===== src/rtl/uart_bit_sampler_pkg.sv =====
// Shared types and limits for the UART receive path: FSM state encoding,
// parameter legal ranges and counter-width helpers.
package uart_pkg;

   typedef enum logic [1:0] {
      ST_IDLE  = 2'd0,
      ST_START = 2'd1,
      ST_DATA  = 2'd2,
      ST_STOP  = 2'd3
   } uart_rx_state_t;

   localparam int OSR_MIN       = 4;
   localparam int OSR_VOTE_MIN  = 8;
   localparam int DATA_BITS_MIN = 5;
   localparam int DATA_BITS_MAX = 9;
   localparam int STOP_BITS_MAX = 2;

   function automatic int cnt_width(input int osr);
      return $clog2(osr);
   endfunction

   // One extra code so the bit index can count all the way to DATA_BITS.
   function automatic int idx_width(input int data_bits);
      return $clog2(data_bits + 1);
   endfunction

endpackage


===== src/rtl/uart_bit_sampler_if.sv =====
// Receive-side bundle between the tick generator / line synchroniser and the
// character consumer. master drives tick and line, slave is the sampler.
interface uart_bit_sampler_if #(
   parameter int DATA_BITS = 8
);
   logic                 sample_tick;
   logic                 rx_in;
   logic [DATA_BITS-1:0] rx_data;
   logic                 rx_valid;
   logic                 frame_err;
   logic                 busy;

   modport master (
      output sample_tick, rx_in,
      input  rx_data, rx_valid, frame_err, busy
   );

   modport slave (
      input  sample_tick, rx_in,
      output rx_data, rx_valid, frame_err, busy
   );
endinterface


===== src/rtl/uart_bit_sampler_majority3.sv =====
// uart_majority3: keeps the two previous tick samples of the line and votes
// them 2-of-3 with the live sample, so the vote is valid on the decision tick.
module uart_majority3 (
   input  logic clk,
   input  logic rst,
   input  logic tick,
   input  logic sample,
   output logic vote
);
   logic [1:0] hist;

   // Reset to idle-line level so a stale history never fakes a low bit.
   always_ff @(posedge clk or negedge rst) begin
      if (!rst)
         hist <= 2'b11;
      else if (tick)
         hist <= {hist[0], sample};
   end

   assign vote = (hist[1] & hist[0]) | (hist[1] & sample) | (hist[0] & sample);
endmodule


===== src/rtl/uart_bit_sampler.sv =====
// uart_bit_sampler: oversampling receive engine (start detect, mid-bit sampling,
// LSB-first shift, framing check). Define UART_MAJORITY_VOTE_EN for 2-of-3 voting.
//
// state    | meaning
// ---------+------------------------------------------------------------
// ST_IDLE  | line idle; start accepted on a low tick once armed
// ST_START | counting to the middle of the start bit, rejects glitches
// ST_DATA  | one decision per OSR ticks, shifted into the MSB
// ST_STOP  | checks 1..STOP_BITS stop bits, publishes the character
module uart_bit_sampler
   import uart_pkg::*;
#(
   parameter int OSR       = 16,
   parameter int DATA_BITS = 8,
   parameter int STOP_BITS = 1
) (
   input logic             clk,
   input logic             rst,
   uart_bit_sampler_if.slave bus
);
   localparam int CNT_W = cnt_width(OSR);
   localparam int IDX_W = idx_width(DATA_BITS);

   localparam logic [CNT_W-1:0] HALF_LAST = CNT_W'(OSR/2 - 1);
   localparam logic [CNT_W-1:0] BIT_LAST  = CNT_W'(OSR - 1);
   localparam logic [IDX_W-1:0] IDX_LAST  = IDX_W'(DATA_BITS - 1);

   if (OSR < OSR_MIN || (OSR % 2) != 0) begin : g_bad_osr
      $error("uart_bit_sampler: OSR must be even and at least %0d", OSR_MIN);
   end
   if (DATA_BITS < DATA_BITS_MIN || DATA_BITS > DATA_BITS_MAX) begin : g_bad_data_bits
      $error("uart_bit_sampler: DATA_BITS out of range");
   end
   if (STOP_BITS < 1 || STOP_BITS > STOP_BITS_MAX) begin : g_bad_stop_bits
      $error("uart_bit_sampler: STOP_BITS must be 1 or 2");
   end

   uart_rx_state_t       state, state_nxt;
   logic [CNT_W-1:0]     cnt, cnt_nxt;
   logic [IDX_W-1:0]     bit_idx, bit_idx_nxt;
   logic                 stop_idx, stop_idx_nxt;
   logic                 armed, armed_nxt;
   logic [DATA_BITS-1:0] shreg, shreg_nxt;
   logic [DATA_BITS-1:0] rx_data_q, rx_data_nxt;
   logic                 rx_valid_q, rx_valid_nxt;
   logic                 frame_err_q, frame_err_nxt;
   logic                 dec;

`ifdef UART_MAJORITY_VOTE_EN
   if (OSR < OSR_VOTE_MIN) begin : g_vote_osr
      $error("uart_bit_sampler: majority vote needs OSR >= %0d", OSR_VOTE_MIN);
   end

   uart_majority3 u_vote (
      .clk    (clk),
      .rst    (rst),
      .tick   (bus.sample_tick),
      .sample (bus.rx_in),
      .vote   (dec)
   );
`else
   assign dec = bus.rx_in;
`endif

   always_ff @(posedge clk or negedge rst) begin
      if (!rst) begin
         state       <= ST_IDLE;
         cnt         <= '0;
         bit_idx     <= '0;
         stop_idx    <= 1'b0;
         armed       <= 1'b0;
         shreg       <= '0;
         rx_data_q   <= '0;
         rx_valid_q  <= 1'b0;
         frame_err_q <= 1'b0;
      end else begin
         state       <= state_nxt;
         cnt         <= cnt_nxt;
         bit_idx     <= bit_idx_nxt;
         stop_idx    <= stop_idx_nxt;
         armed       <= armed_nxt;
         shreg       <= shreg_nxt;
         rx_data_q   <= rx_data_nxt;
         rx_valid_q  <= rx_valid_nxt;
         frame_err_q <= frame_err_nxt;
      end
   end

   always_comb begin
      state_nxt     = state;
      cnt_nxt       = cnt;
      bit_idx_nxt   = bit_idx;
      stop_idx_nxt  = stop_idx;
      armed_nxt     = armed;
      shreg_nxt     = shreg;
      rx_data_nxt   = rx_data_q;
      frame_err_nxt = frame_err_q;
      rx_valid_nxt  = 1'b0;

      if (bus.sample_tick) begin
         if (bus.rx_in)
            armed_nxt = 1'b1;

         case (state)
            ST_IDLE: begin
               if (armed && !bus.rx_in) begin
                  state_nxt = ST_START;
                  cnt_nxt   = '0;
               end
            end
            ST_START: begin
               if (cnt == HALF_LAST) begin
                  cnt_nxt = '0;
                  if (dec) begin
                     state_nxt = ST_IDLE;
                  end else begin
                     bit_idx_nxt = '0;
                     state_nxt   = ST_DATA;
                  end
               end else begin
                  cnt_nxt = cnt + 1'b1;
               end
            end
            ST_DATA: begin
               if (cnt == BIT_LAST) begin
                  cnt_nxt     = '0;
                  shreg_nxt   = {dec, shreg[DATA_BITS-1:1]};
                  bit_idx_nxt = bit_idx + 1'b1;
                  if (bit_idx == IDX_LAST) begin
                     stop_idx_nxt = 1'b0;
                     state_nxt    = ST_STOP;
                  end
               end else begin
                  cnt_nxt = cnt + 1'b1;
               end
            end
            ST_STOP: begin
               if (cnt == BIT_LAST) begin
                  cnt_nxt = '0;
                  if (dec && STOP_BITS == 2 && !stop_idx) begin
                     stop_idx_nxt = 1'b1;
                  end else begin
                     // A low stop ends the frame early; disarm so a break gives one frame.
                     rx_data_nxt   = shreg;
                     frame_err_nxt = !dec;
                     rx_valid_nxt  = 1'b1;
                     state_nxt     = ST_IDLE;
                     if (!dec)
                        armed_nxt = 1'b0;
                  end
               end else begin
                  cnt_nxt = cnt + 1'b1;
               end
            end
            default: state_nxt = ST_IDLE;
         endcase
      end
   end

   assign bus.rx_data   = rx_data_q;
   assign bus.rx_valid  = rx_valid_q;
   assign bus.frame_err = frame_err_q;
   assign bus.busy      = (state != ST_IDLE);
endmodule

===== src/flat_wrapper.sv =====
// flat-port wrapper written by rule: the top's interface ports become plain ports
module uart_bit_sampler_flat import uart_pkg::*;
#(
   parameter int OSR       = 16,
   parameter int DATA_BITS = 8,
   parameter int STOP_BITS = 1
)
  (clk, rst, bus_sample_tick, bus_rx_in, bus_rx_data, bus_rx_valid, bus_frame_err, bus_busy);
  uart_bit_sampler_if #(.DATA_BITS(DATA_BITS)) bus_i ();
  input logic clk;
  input logic rst;
  input wire logic [$bits(bus_i.sample_tick)-1:0] bus_sample_tick;
  input wire logic [$bits(bus_i.rx_in)-1:0] bus_rx_in;
  output wire logic [$bits(bus_i.rx_data)-1:0] bus_rx_data;
  output wire logic [$bits(bus_i.rx_valid)-1:0] bus_rx_valid;
  output wire logic [$bits(bus_i.frame_err)-1:0] bus_frame_err;
  output wire logic [$bits(bus_i.busy)-1:0] bus_busy;
  assign bus_i.sample_tick = bus_sample_tick;
  assign bus_i.rx_in = bus_rx_in;
  assign bus_rx_data = bus_i.rx_data;
  assign bus_rx_valid = bus_i.rx_valid;
  assign bus_frame_err = bus_i.frame_err;
  assign bus_busy = bus_i.busy;
  uart_bit_sampler #(.OSR(OSR), .DATA_BITS(DATA_BITS), .STOP_BITS(STOP_BITS)) u_core (.clk(clk), .rst(rst), .bus(bus_i));
endmodule

===== config.mk =====
export PLATFORM = asap7
export DESIGN_NAME = uart_bit_sampler_flat
export DESIGN_NICKNAME = d
export VERILOG_FILES = /design/src/rtl/uart_bit_sampler_pkg.sv /design/src/rtl/uart_bit_sampler_if.sv /design/src/rtl/uart_bit_sampler_majority3.sv /design/src/rtl/uart_bit_sampler.sv /design/src/flat_wrapper.sv
export SDC_FILE = /design/constraint.sdc
export NUM_CORES = 1
export LEC_CHECK = 0
export ABC_AREA = 1
export ABC_CLOCK_PERIOD_IN_PS = 210
export BUFFER_PORTS_ARGS = -buffer_cell BUFx2_ASAP7_75t_R
export CORE_MARGIN = 1
export CORE_UTILIZATION = 59
export CORNER = BC
export CTS_BUF_LIST = BUFx16f_ASAP7_75t_R
export DETAILED_ROUTE_END_ITERATION = 10
export PLACE_DENSITY = 0.9
export REMOVE_ABC_BUFFERS = 1
export SYNTH_ARGS = -nofsm -noshare
export SYNTH_HDL_FRONTEND = slang
export SYNTH_SLANG_ARGS = --single-unit

===== constraint.sdc =====
# times in ps, capacitances in fF
create_clock -name clk -period 210 [get_ports clk]
set_input_delay 63 -clock clk [delete_from_list [all_inputs] [get_ports clk]]
set_output_delay 63 -clock clk [all_outputs]
set_load 0.5 [all_outputs]

======== Word-level counts from Yosys, hierarchy flattened ========
Index checks and enable logic that the tools add are counted.
Widths: inputs -> output; s select.
word-level totals
  flip-flop bits (word level) ............. 29
  input bits .............................. 4
  output and inout bits ................... 11
  logic and storage cells ................. 55
cells by class
  $add $sub $neg .......................... 2
  eq/ne operators ......................... 12
  mux-type cells .......................... 22
  reduce and logical (&&, ||, !) cells .... 11
operator list
  cell                 number
  $mux 4               6
  $mux 2               6
  $pmux 4 s3           1
  $ne 2x1->1 const B   5
  $add 4x1->4 const B  2
  $eq 4x3->1 const B   2
  $pmux 2 s4           1
  $pmux 4 s2           1
  $mux 1               7
  $reduce_and 3->1     2
  $reduce_and 6->1     1
  $reduce_and 5->1     1
  $eq 2x2->1 const B   2
  $eq 4x4->1 const B   1
  $reduce_bool 2->1    2
  $eq 2x1->1 const B   1
  $logic_not 2->1      1
  $ne 2x2->1 const B   1
  $reduce_and 2->1     1
  $reduce_or 2->1      1
  $logic_and 1x1->1    1
  $logic_not 1->1      1

======== Logic depth before layout (Yosys ltp) ========
Gate-level depths: netlist of run 1.
  word-level depth ........................ 4
  mapped depth ............................ 7
  gate-level depth less buffers ........... 7

======== Least setup slack after synthesis of run 1 ========
OpenSTA, ideal clock, no wires.
  path kind ............................... in2reg
  start ................................... input bus_sample_tick
  end ..................................... register u_core.rx_data_q[0], in the netlist u_core.bus.rx_data[0]
  library setup time ...................... 14.6 ps
  data arrival time ....................... 152.7 ps
  required time ........................... 195.4 ps
  setup slack ............................. 42.6 ps
  stages on the path ...................... 6
  cells stage by stage .................... BUFx6f -> INVx3 -> OR3x1 -> NOR2x1 -> BUFx3 -> OA21x2
on the way
  longest elaborated chain between the ends .. 1
RTL lines
  element                            RTL line                text
  from (decl)                        flat_wrapper.sv:12      input wire logic [$bits(bus_i.sample_tick)-1:0] bus_sample_tick;
  $reduce_and 3->1 (no source line)  -
  to (signal assigned)               uart_bit_sampler.sv:83  rx_data_q <= rx_data_nxt;
  to (decl)                          uart_bit_sampler.sv:44  logic [DATA_BITS-1:0] rx_data_q, rx_data_nxt;
Every way passes these cells.
A chain may end at the register's enable or synchronous reset.

======== Worst setup path in the final report of run 1 ========
  start ................................... register u_core.state[0]
  end ..................................... output bus_busy
on the way
  longest elaborated chain between the ends .. 1
RTL lines
  element                 RTL line                 text
  from (decl)             uart_bit_sampler.sv:38   uart_rx_state_t state, state_nxt;
  from (signal assigned)  uart_bit_sampler.sv:77   state <= state_nxt;
  $reduce_bool 2->1       uart_bit_sampler.sv:163  assign bus.busy = (state != ST_IDLE);
  to (decl)               flat_wrapper.sv:17       output wire logic [$bits(bus_i.busy)-1:0] bus_busy;
Every way passes these cells.

==> impl_metrics.sql, run 1 <==
INSERT INTO impl_metrics (metric_group, metric, value, unit) VALUES
('clocking', 'cts_hold_buffers', '0', ''),
('drt', 'wl', '359', 'um'),
('clocking', 'tritoncts_clock_tree', 'done', ''),
('placement', 'numPortBuffers', '14', ''),
('setup_path', 'timing.reg2reg.worst_path_depth', '6', ''),
('setup_path', 'critical_path_peak_fanout', '6', ''),
('grt', 'grt_max_degree', '30', ''),
('setup_path', 'crit_type', 'reg2out', ''),
('timing', 'setup-tns-final', '0', 'ps'),
('timing', 'timing.final.setup_violations', '0', ''),
('grt', 'grt.m3_usage', '14.68', '%'),
('drt', 'antenna_violating_nets_post_route', '0', ''),
('clocking', 'cts.sink_count', '29', ''),
('setup_path', 'worstReg2RegEnd', 'u_core.bit_idx[3]$_DFFE_PN0P_', ''),
('floorplan', 'std_cell_rows', '23', ''),
('worst_hold_path', 'timing.hold.worst_endpoint', 'u_core.armed$_DFFE_PN0P_', ''),
('worst_hold_path', 'holdPathStages', '1', ''),
('timing', 'worst_slew_margin_rel', '70.89', '%'),
('grt', 'gr-usage-m4', '3.061', '%'),
('setup_path', 'crit-reg2reg-launch', 'u_core.state[1]$_DFFE_PN0P_', ''),
('setup_path', 'cp-end-kind', 'output pin', ''),
('clocking', 'cts_buffers', '5', ''),
('timing', 'grt_setup_unrepaired', 'no', ''),
('logic_synthesis', 'syn_area_per_cell', '0.1368', 'sq um'),
('floorplan', 'dieHeight', '8.387', 'um'),
('outcome', 'status', 'complete, no violations', ''),
('placement', 'total_half_perimeter_wirelength_after_legalization_and_detailed_placement', '267.7', 'um'),
('timing', 'clock_skew', '1.768', 'ps'),
('timing', 'worst_slew_pin_slew', '93.16', 'ps'),
('timing', 'hold_violations', '0', ''),
('setup_path', 'r2r_setup_slack', '27', 'ps'),
('logic_synthesis', 'synthesized_flop_and_latch_total', '29', ''),
('power_and_ir_drop', 'total_power_draw', '846.7', 'uW'),
('clocking', 'post_cts.repair.setup_buffers', '0', ''),
('clocking', 'clkSlewWorstSetupHoldPaths', '8', 'ps'),
('power_and_ir_drop', 'worst_ir_drop_vdd', '11.13', 'mV'),
('cells_and_area', 'num-nets-final', '227', ''),
('placement', 'gpl.final_weighted_congestion', '0.4858', ''),
('power_and_ir_drop', 'power_density', '29050', 'nW/um^2'),
('floorplan', 'placeableCoreArea', '39.23', 'sq um'),
('logic_synthesis', 'synthDistinctLibCells', '24', ''),
('grt', 'first_pass_grt_wire_length', '617', 'um'),
('cells_and_area', 'highest_count_cells_in_the_layout_ignoring_fill_and_taps', '29 x INVx1, 29 x NAND2x1, 29 x DFFASRHQNx1, 29 x TIEHIx1, 26 x NOR2x1', ''),
('drt', 'remaining_drc_errors', '0', ''),
('setup_path', 'worstPathArrival', '137', 'ps'),
('drt', 'vias', '1456', ''),
('logic_synthesis', 'synth-seq-area-share', '45.67', '%'),
('grt', 'highest_utilization_routing_layer_at_the_global_route_stage', 'M2', ''),
('timing', 'final-max-slew-violation-count', '0', ''),
('cells_and_area', 'drive_gt1_share', '18.30', '%'),
('clocking', 'clockBufferDepth', '2', ''),
('clocking', 'cts.htree.levels', '2', ''),
('drt', 'vias_per_cell', '5.393', ''),
('logic_synthesis', 'yosys_warnings', '1', ''),
('drt', 'detailedRoute.firstIterationViolations', '28', ''),
('setup_path', 'timing.critical_path.from_type', 'flip-flop', ''),
('drt', 'detail_routed_net_length_per_standard_cell', '1.330', 'um'),
('cells_and_area', 'final.fill_count', '214', ''),
('logic_synthesis', 'synth.cell_area', '24.07', 'sq um'),
('logic_synthesis', 'synth_cells', '176', ''),
('power_and_ir_drop', 'p_leak', '0.01471', 'uW'),
('flow_run', 'cap_violations', '0', ''),
('timing', 'fmax', '4.995', 'GHz'),
('grt', 'grt_pass1_vias', '1410', ''),
('clocking', 'postcts_resize_cnt', '0', ''),
('worst_hold_path', 'holdCritStartpoint', 'u_core.armed$_DFFE_PN0P_', ''),
('timing', 'final.min_clock_period', '200.2', 'ps'),
('cells_and_area', 'synthToLayoutAreaGrowth', '21.08', '%'),
('timing', 'min_period_over_period', '95.34', '%'),
('floorplan', 'die_width', '8.387', 'um'),
('clocking', 'clk_latency', '31', 'ps');
-- cells in the mapped netlist --
cell | count | area (sq um)
DFFASRHQNx1 | 29 | 10.99
INVx1 | 29 | 1.268
NAND2x1 | 29 | 2.537
NOR2x1 | 26 | 2.274
AO21x1 | 19 | 1.662
AOI21x1 | 6 | 0.6998
OAI21x1 | 6 | 0.6998
BUFx6f | 4 | 0.5832
AND2x2 | 3 | 0.2624
AND3x1 | 3 | 0.2624
NAND2x2 | 3 | 0.4374
NAND3x1 | 3 | 0.4811
NOR2x2 | 3 | 0.4374
OA21x2 | 2 | 0.2041
OAI22x1 | 2 | 0.2916
BUFx3 | 1 | 0.08748
INVx2 | 1 | 0.05832
INVx3 | 1 | 0.07290
INVx4 | 1 | 0.08748
NAND3x2 | 1 | 0.2916
NOR3x1 | 1 | 0.1604
OR2x2 | 1 | 0.08748
OR3x1 | 1 | 0.08748
TIEHIx1 | 1 | 0.04374
-- sequential cells by signal, summed over array words and instances, names as in the netlist --
register              cells
u_core.state              2
u_core.bus.frame_err      1
u_core.cnt                4
u_core.armed              1
u_core.shreg              8
u_core.bit_idx            4
u_core.bus.rx_data        8
u_core.bus.rx_valid       1
-- through the flow --
stage | worst slack [ps] | hold WS [ps] | utilization [%] | instance area (sq um)
after floorplan | 17.64 | 37.66 | - | 24.63
after global placement | 23.21 | 39.35 | 69.75 | 27.37
after detailed placement | 20.49 | 40.58 | 69.75 | 27.37
after CTS | 9.417 | 40.80 | 74.28 | 29.15
after global routing | 6.601 | 42.65 | 74.28 | 29.15
final | 9.780 | 40.68 | 74.28 | 29.15
-- layout make-up --
class | instances | area, sq um | area share [%]
clock buffer | 5 | 1.604 | 5.503
clock inverter | 3 | 0.1750 | 0.6003
inverter | 32 | 1.487 | 5.103
multi-input combinational | 109 | 10.88 | 37.32
sequential | 29 | 10.99 | 37.72
tap | 46 | 1.341 | 4.602
tie | 29 | 1.268 | 4.352
timing repair buffer | 17 | 1.400 | 4.802
-- cells by family after synthesis --
| logic type | after synthesis | synth area share, % |
|---|---|---|
| other cells | 1 | 0.1817 |
| buf+inv | 37 | 8.964 |
| simple gates | 74 | 30.41 |
| flops | 29 | 45.67 |
| compound gates | 35 | 14.78 |
-- worst max-delay path, stage by stage, from the launching register on --
cell and delay (ps):
DFFASRHQNx1 64, NAND2x2 24, BUFx2 17
-- per-layer routing --
metal / wire, um / share of wire, %
M6: 0 / 0
M3: 187 / 52
M5: 7 / 1.9
M7: 0 / 0
M2: 136 / 38
M4: 28 / 7.8
-- how the worst max path moves through the flow --
| stage | from | slack (ps) | cells after the start | to |
|---|---|---|---|---|
| after floorplan | u_core.state[0]$_DFFE_PN0P_ | 18 | 3 | u_core.bus.rx_data[0]$_DFFE_PN0P_ |
| after global placement | bus_sample_tick | 23 | 6 | u_core.bit_idx[3]$_DFFE_PN0P_ |
| after detailed placement | bus_sample_tick | 20 | 6 | u_core.bit_idx[2]$_DFFE_PN0P_ |
| after CTS | u_core.state[0]$_DFFE_PN0P_ | 9 | 2 | bus_busy |
| after global routing | u_core.state[0]$_DFFE_PN0P_ | 7 | 2 | bus_busy |
| final | u_core.state[0]$_DFFE_PN0P_ | 10 | 2 | bus_busy |
-- where the power goes --
group | switching, uW | internal [uW]
logic | 176 | 98.5
registers | 47.2 | 208
clock network | 96.4 | 220
No activity file was read; power rests on OpenSTA's default activity.
==> run 2, diff against run 1 <==
--- a/config.mk
+++ b/config.mk
@@ -14,6 +14,7 @@
 export CTS_BUF_LIST = BUFx16f_ASAP7_75t_R
 export DETAILED_ROUTE_END_ITERATION = 10
 export PLACE_DENSITY = 0.9
+export RECOVER_POWER = 100
 export REMOVE_ABC_BUFFERS = 1
 export SYNTH_ARGS = -nofsm -noshare
 export SYNTH_HDL_FRONTEND = slang
==> run 2 against run 1 <==
Net effect:
- critical path depth did not move
- first-iteration DRC count is 3.6% lower
- global-route usage unchanged
- sequential share of layout area is 0.19 points higher
- clock skew barely moved
- final cell count stayed put
- maximum frequency rose by 0.28%
- critical path type unchanged
- largest power group unchanged
==> impl_metrics.sql, run 2 (same netlist as run 1, synthesis figures left out) <==
INSERT INTO impl_metrics (metric_group, metric, value, unit) VALUES
('outcome', 'status', 'complete, no violations', ''),
('setup_path', 'cp-end-kind', 'output pin', ''),
('floorplan', 'dieHeight', '8.387', 'um'),
('cells_and_area', 'synthToLayoutAreaGrowth', '20.47', '%'),
('clocking', 'cts.htree.levels', '2', ''),
('grt', 'first_pass_grt_wire_length', '617', 'um'),
('cells_and_area', 'drive_gt1_share', '17.86', '%'),
('clocking', 'cts.sink_count', '29', ''),
('clocking', 'clkSlewWorstSetupHoldPaths', '8', 'ps'),
('placement', 'placed_cell_area', '27.37', 'sq um'),
('clocking', 'clockBufferDepth', '2', ''),
('clocking', 'postcts_resize_cnt', '0', ''),
('setup_path', 'critPathBufInv', '1', ''),
('setup_path', 'crit_type', 'reg2out', ''),
('setup_path', 'timing.critical_path.from_type', 'flip-flop', ''),
('setup_path', 'slowest_delay', '64', 'ps'),
('clocking', 'cts_buffers', '5', ''),
('grt', 'grt.total_usage', '7.082', '%'),
('setup_path', 'worstPathArrival', '137', 'ps'),
('floorplan', 'die_width', '8.387', 'um'),
('cells_and_area', 'highest_count_cells_in_the_layout_ignoring_fill_and_taps', '29 x INVx1, 29 x NAND2x1, 29 x DFFASRHQNx1, 29 x TIEHIx1, 27 x NOR2x1', ''),
('placement', 'numPortBuffers', '14', ''),
('floorplan', 'initial_utilization', '61.35', '%'),
('power_and_ir_drop', 'p_leak', '0.01453', 'uW'),
('timing', 'min_period_over_period', '95.08', '%'),
('cells_and_area', 'final_cell_area', '29.00', 'sq um'),
('drt', 'vias_per_cell', '5.393', ''),
('timing', 'setup-tns-final', '0', 'ps'),
('clocking', 'clk_latency', '31', 'ps'),
('floorplan', 'std_cell_rows', '23', ''),
('floorplan', 'io_pins', '15', ''),
('drt', 'wl', '361', 'um'),
('cells_and_area', 'num-nets-final', '227', ''),
('timing', 'final-max-slew-violation-count', '0', ''),
('drt', 'detail_routed_net_length_per_standard_cell', '1.337', 'um'),
('power_and_ir_drop', 'power_density', '29110', 'nW/um^2'),
('timing', 'final.min_clock_period', '199.7', 'ps'),
('clocking', 'cts_hold_buffers', '0', ''),
('drt', 'detailedRoute.firstIterationViolations', '27', ''),
('timing', 'grt_setup_unrepaired', 'no', ''),
('cells_and_area', 'final_util', '73.91', '%'),
('drt', 'antenna_violating_nets_post_route', '0', ''),
('timing', 'fmax', '5.009', 'GHz'),
('timing', 'timing.final.setup_violations', '0', ''),
('placement', 'post-place-ws', '20.49', 'ps'),
('floorplan', 'placeableCoreArea', '39.23', 'sq um'),
('clocking', 'clock-root-buffer', 'BUFx16f', ''),
('grt', 'grt-ovfl-total', '0', ''),
('drt', 'vias', '1456', ''),
('setup_path', 'crit_required', '147', 'ps'),
('setup_path', 'worstPathCellList', 'NAND2x2 > BUFx2', ''),
('cells_and_area', 'final.fill_count', '217', ''),
('clocking', 'post_cts.repair.setup_buffers', '0', ''),
('timing', 'clock_skew', '1.772', 'ps'),
('worst_hold_path', 'worstHoldPathType', 'reg2reg', ''),
('placement', 'placed_cells_incl_taps', '262', ''),
('timing', 'worst_slew_pin_slew', '93.92', 'ps'),
('grt', 'grt_pass1_vias', '1410', ''),
('setup_path', 'slowest_stage', 'DFFASRHQNx1', ''),
('timing', 'worst_slack', '10.34', 'ps'),
('timing', 'hold_violations', '0', ''),
('cells_and_area', 'antenna_cells_inserted', '0', ''),
('placement', 'gpl.final_weighted_congestion', '0.4858', ''),
('timing', 'worst_slew_margin_rel', '70.65', '%'),
('cells_and_area', 'post_layout_nonfiller_instances', '270', ''),
('setup_path', 'crit_family', 'flip-flops', ''),
('flow_run', 'cap_violations', '0', ''),
('clocking', 'tritoncts_clock_tree', 'done', ''),
('drt', 'remaining_drc_errors', '0', ''),
('setup_path', 'critical_path_peak_fanout', '6', ''),
('grt', 'grt_max_degree', '30', ''),
('floorplan', 'die_area', '70.34', 'sq um'),
('placement', 'total_half_perimeter_wirelength_after_legalization_and_detailed_placement', '267.7', 'um'),
('drt', 'pre_repair_dr_iteration_count', '2', ''),
('power_and_ir_drop', 'worst_ir_drop_vdd', '11.11', 'mV');
run 2: cell count changes in the layout (fill, tap and decap cells not counted):
cell,before,now
BUFx2,14,16
BUFx3,1,0
BUFx6f,2,1
NOR2x1,26,27
NOR2x2,3,2
run 2: area by class of cell:
cell class                 count  area, sq um  share of cell area, %
sequential                    29        10.99                  37.91
multi-input combinational    109        10.82                  37.31
timing repair buffer          17        1.312                  4.525
inverter                      32        1.487                  5.128
clock buffer                   5        1.604                  5.530
clock inverter                 3       0.1750                 0.6033
tap                           46        1.341                  4.625
tie                           29        1.268                  4.374
run 2: metrics by stage:
step | hold WS [ps] | power (uW)
floorplan | 37.66 | 488.5
global placement | 39.35 | 528.0
detailed placement | 40.58 | 531.4
CTS | 40.80 | 849.5
global route | 42.65 | 867.0
finish | 40.60 | 844.3
run 2: where the power goes:
group	internal, uW	switching, uW
combinational	96.9	175
clock	220	96.4
sequential	208	47.0
total	526	319
run 2: worst paths after layout:
path                                              from                                 to  slack (ps)  depth (start not counted)
setup / recovery           u_core.state[0]$_DFFE_PN0P_                           bus_busy          10                          2
hold / removal                u_core.armed$_DFFE_PN0P_           u_core.armed$_DFFE_PN0P_          41                          1
setup reg to reg           u_core.state[1]$_DFFE_PN0P_      u_core.bit_idx[3]$_DFFE_PN0P_          13                          6
hold reg to reg               u_core.armed$_DFFE_PN0P_           u_core.armed$_DFFE_PN0P_          41                          1
max in group asynchronous                          rst          u_core.cnt[1]$_DFFE_PN0P_         143                          1
min in group asynchronous                          rst  u_core.bus.rx_data[2]$_DFFE_PN0P_          49                          1
run 2: worst reg2reg max path: cells and delay by family, from the launching register on:
| kind | cells | stage delay [ps] |
|---|---|---|
| compound gates | 1 | 31 |
| buf+inv | 1 | 19 |
| flops | 1 | 63 |
| simple gates | 4 | 69 |
run 2: layer usage:
metal	vias up	share of wire, %	global-route usage, %	routed length [um]
M4	8	7.5	3.061	27
M1	599	-	-	-
M3	47	52	14.68	188
M2	802	38	15.18	137
M5	0	1.9	1.827	7
M6	0	0	0	0
M7	-	0	0	0
==> run 3, diff against run 2 <==
--- a/config.mk
+++ b/config.mk
@@ -18,4 +18,6 @@
 export REMOVE_ABC_BUFFERS = 1
 export SYNTH_ARGS = -nofsm -noshare
 export SYNTH_HDL_FRONTEND = slang
+export SYNTH_HIERARCHICAL = 1
+export SYNTH_MINIMUM_KEEP_SIZE = 0
 export SYNTH_SLANG_ARGS = --single-unit
==> run 3 against run 2 <==
Net effect:
- maximum frequency is 1.6% lower
- final area is 0.35% higher
- non-clock buffer count is 1 lower
- largest cell class unchanged
==> impl_metrics.sql, run 3 <==
INSERT INTO impl_metrics (metric_group, metric, value, unit) VALUES
('cells_and_area', 'num-nets-final', '222', ''),
('setup_path', 'cp-end-kind', 'output pin', ''),
('logic_synthesis', 'synth_cells', '172', ''),
('cells_and_area', 'final_cell_area', '29.10', 'sq um'),
('grt', 'highest_utilization_routing_layer_at_the_global_route_stage', 'M2', ''),
('grt', 'use_m2', '15.05', '%'),
('setup_path', 'slowest_stage', 'DFFASRHQNx1', ''),
('drt', 'vias', '1529', ''),
('clocking', 'post_cts.repair.setup_buffers', '0', ''),
('floorplan', 'io_pins', '15', ''),
('setup_path', 'crit_family', 'flip-flops', ''),
('clocking', 'cts_hold_buffers', '0', ''),
('logic_synthesis', 'synth_top_cells_by_count', '34 x NAND2x1, 32 x INVx1, 29 x DFFASRHQNx1', ''),
('clocking', 'cts_buffers', '5', ''),
('drt', 'detail_routed_net_length_per_standard_cell', '1.366', 'um'),
('timing', 'worst_slack', '7.173', 'ps'),
('timing', 'hold_violations', '0', ''),
('logic_synthesis', 'yosys_most_used_dff', 'DFFASRHQNx1', ''),
('timing', 'grt_setup_unrepaired', 'no', ''),
('placement', 'numPortBuffers', '14', ''),
('grt', 'grt.m3_usage', '14.68', '%'),
('setup_path', 'critical_path_peak_fanout', '5', ''),
('setup_path', 'timing.critical_path.from_type', 'flip-flop', ''),
('grt', 'grt.total_usage', '7.135', '%'),
('power_and_ir_drop', 'power_density', '28670', 'nW/um^2'),
('timing', 'fin_worst_hold_slack', '38.24', 'ps'),
('logic_synthesis', 'post-synth-top-count-cell', 'NAND2x1', ''),
('logic_synthesis', 'library_cell_occupying_the_most_area_in_the_post_synthesis_netlist', 'DFFASRHQNx1', ''),
('worst_hold_path', 'worstHoldPathType', 'reg2reg', ''),
('cells_and_area', 'final.fill_count', '198', ''),
('outcome', 'status', 'complete, no violations', ''),
('drt', 'pre_repair_dr_iteration_count', '3', ''),
('grt', 'grt_pass1_vias', '1401', ''),
('logic_synthesis', 'synthesized_flop_and_latch_total', '29', ''),
('timing', 'timing.final.setup_violations', '0', ''),
('timing', 'fmax', '4.930', 'GHz'),
('logic_synthesis', 'synthDistinctLibCells', '24', ''),
('cells_and_area', 'synthToLayoutAreaGrowth', '20.38', '%'),
('drt', 'wl', '362', 'um'),
('clocking', 'clk_latency', '31', 'ps'),
('setup_path', 'crit_required', '147', 'ps'),
('drt', 'remaining_drc_errors', '0', ''),
('floorplan', 'initial_utilization', '61.09', '%'),
('power_and_ir_drop', 'worst_ir_drop_vdd', '11.03', 'mV'),
('logic_synthesis', 'yosys-top-cells-area', 'DFFASRHQNx1 45%, NAND2x1 12%, OAI21x1 11%', ''),
('floorplan', 'die_width', '8.400', 'um'),
('logic_synthesis', 'adder_and_majority_cell_fraction_of_the_synthesized_area', '0', '%'),
('logic_synthesis', 'synth_compound_gate_area_share', '18.28', '%'),
('setup_path', 'crit_type', 'reg2out', ''),
('clocking', 'tritoncts_clock_tree', 'done', ''),
('drt', 'vias_per_cell', '5.770', ''),
('logic_synthesis', 'syn_area_per_cell', '0.1405', 'sq um'),
('setup_path', 'critPathBufInv', '1', ''),
('clocking', 'postcts_resize_cnt', '0', ''),
('clocking', 'clock-root-buffer', 'BUFx16f', ''),
('floorplan', 'std_cell_rows', '23', ''),
('grt', 'gr-usage-m4', '2.941', '%'),
('timing', 'final-max-slew-violation-count', '0', ''),
('clocking', 'cts.sink_count', '29', ''),
('grt', 'grt-ovfl-total', '0', ''),
('grt', 'grt_max_degree', '30', ''),
('logic_synthesis', 'yosys_warnings', '33', ''),
('drt', 'antenna_violating_nets_post_route', '0', ''),
('cells_and_area', 'layout.cells.most_common', 'NAND2x1', ''),
('setup_path', 'slowest_delay', '65', 'ps'),
('logic_synthesis', 'synthSimpleGateAreaFrac', '26.60', '%'),
('timing', 'min_period_over_period', '96.58', '%'),
('cells_and_area', 'antenna_cells_inserted', '0', ''),
('floorplan', 'placeableCoreArea', '39.57', 'sq um'),
('setup_path', 'worstPathArrival', '140', 'ps'),
('timing', 'final.min_clock_period', '202.8', 'ps'),
('logic_synthesis', 'synth.cell_area', '24.17', 'sq um'),
('clocking', 'clkSlewWorstSetupHoldPaths', '8', 'ps'),
('logic_synthesis', 'synth_xor_area_share', '0', '%'),
('setup_path', 'worstPathCellList', 'NAND2x2 > BUFx2', ''),
('placement', 'post-place-ws', '23.07', 'ps'),
('flow_run', 'cap_violations', '0', ''),
('drt', 'detailedRoute.firstIterationViolations', '17', ''),
('cells_and_area', 'highest_count_cells_in_the_layout_ignoring_fill_and_taps', '34 x NAND2x1, 33 x INVx1, 29 x DFFASRHQNx1, 29 x TIEHIx1, 23 x OAI21x1', ''),
('placement', 'placed_cell_area', '27.34', 'sq um'),
('logic_synthesis', 'synth_comb_area_leader', 'simple AND/OR/NAND/NOR gates', ''),
('timing', 'worst_slew_margin_rel', '68.73', '%'),
('logic_synthesis', 'synth_top_area_share', '45.48', '%'),
('logic_synthesis', 'synth-seq-area-share', '45.48', '%'),
('grt', 'first_pass_grt_wire_length', '620', 'um'),
('placement', 'total_half_perimeter_wirelength_after_legalization_and_detailed_placement', '270.9', 'um'),
('power_and_ir_drop', 'p_leak', '0.01701', 'uW'),
('clocking', 'cts.htree.levels', '2', ''),
('placement', 'gpl.final_weighted_congestion', '0.5043', ''),
('clocking', 'clockBufferDepth', '2', ''),
('floorplan', 'die_area', '70.56', 'sq um'),
('logic_synthesis', 'synthArstFlopShare', '100.0', '%'),
('timing', 'clock_skew', '1.990', 'ps'),
('cells_and_area', 'drive_gt1_share', '15.53', '%'),
('timing', 'setup-tns-final', '0', 'ps'),
('timing', 'worst_slew_pin_slew', '100.1', 'ps'),
('floorplan', 'dieHeight', '8.400', 'um');
==> run 3: area by class of cell <==
| type | count | area [sq um] | area share (%) |
|---|---|---|---|
| tie cells | 29 | 1.268 | 4.359 |
| repair buffers | 16 | 1.239 | 4.259 |
| inverters | 35 | 1.604 | 5.511 |
| flip-flops and latches | 29 | 10.99 | 37.78 |
| multi-input cells | 102 | 10.85 | 37.27 |
| well taps | 46 | 1.341 | 4.609 |
| clock buffers | 5 | 1.604 | 5.511 |
| clock inverters | 3 | 0.2041 | 0.7014 |
==> run 3: cell families after synthesis <==
group | after synthesis
and+or+nand+nor | 63
buffers and inverters | 40
other | 1
DFF | 29
AOI/OAI and AO/OA | 39
==> run 3: per-layer routing <==
layer | vias to the layer above | wire length, um | share of wire [%]
M7 | - | 0 | 0
M6 | 0 | 0 | 0
M5 | 0 | 8 | 2.2
M4 | 11 | 34 | 9.4
M3 | 80 | 189 | 52
M2 | 846 | 130 | 36
M1 | 592 | - | -
==> run 3: where the power goes <==
group	switching (uW)	internal (uW)
logic	164	82.2
clock network	100	222
registers	49.7	216
==> run 3: final timing paths <==
| path | from | to | slack, ps | cells past startpoint |
|---|---|---|---|---|
| min in group asynchronous | rst | u_core/bus.rx_data[2]$_DFFE_PN0P_ | 45 | 1 |
| max reg2reg | u_core/state[0]$_DFFE_PN0P_ | u_core/shreg[4]$_DFFE_PN0P_ | 9 | 6 |
| min | u_core/bus.rx_data[7]$_DFFE_PN0P_ | u_core/bus.rx_data[7]$_DFFE_PN0P_ | 38 | 1 |
| max | u_core/state[0]$_DFFE_PN0P_ | bus_busy | 7 | 2 |
| max in group asynchronous | rst | u_core/bit_idx[3]$_DFFE_PN0P_ | 141 | 1 |
| min reg2reg | u_core/bus.rx_data[7]$_DFFE_PN0P_ | u_core/bus.rx_data[7]$_DFFE_PN0P_ | 38 | 1 |
==> run 3: metrics by stage <==
| stage | utilization [%] | std cells | total power, uW |
|---|---|---|---|
| final | 73.54 | 265 | 834.3 |
| after CTS | 73.66 | 265 | 840.9 |
| after global routing | 73.54 | 265 | 858.1 |
| after global placement | 69.09 | 257 | 512.9 |
| after detailed placement | 69.09 | 257 | 517.4 |
| after floorplan | - | 195 | 483.9 |
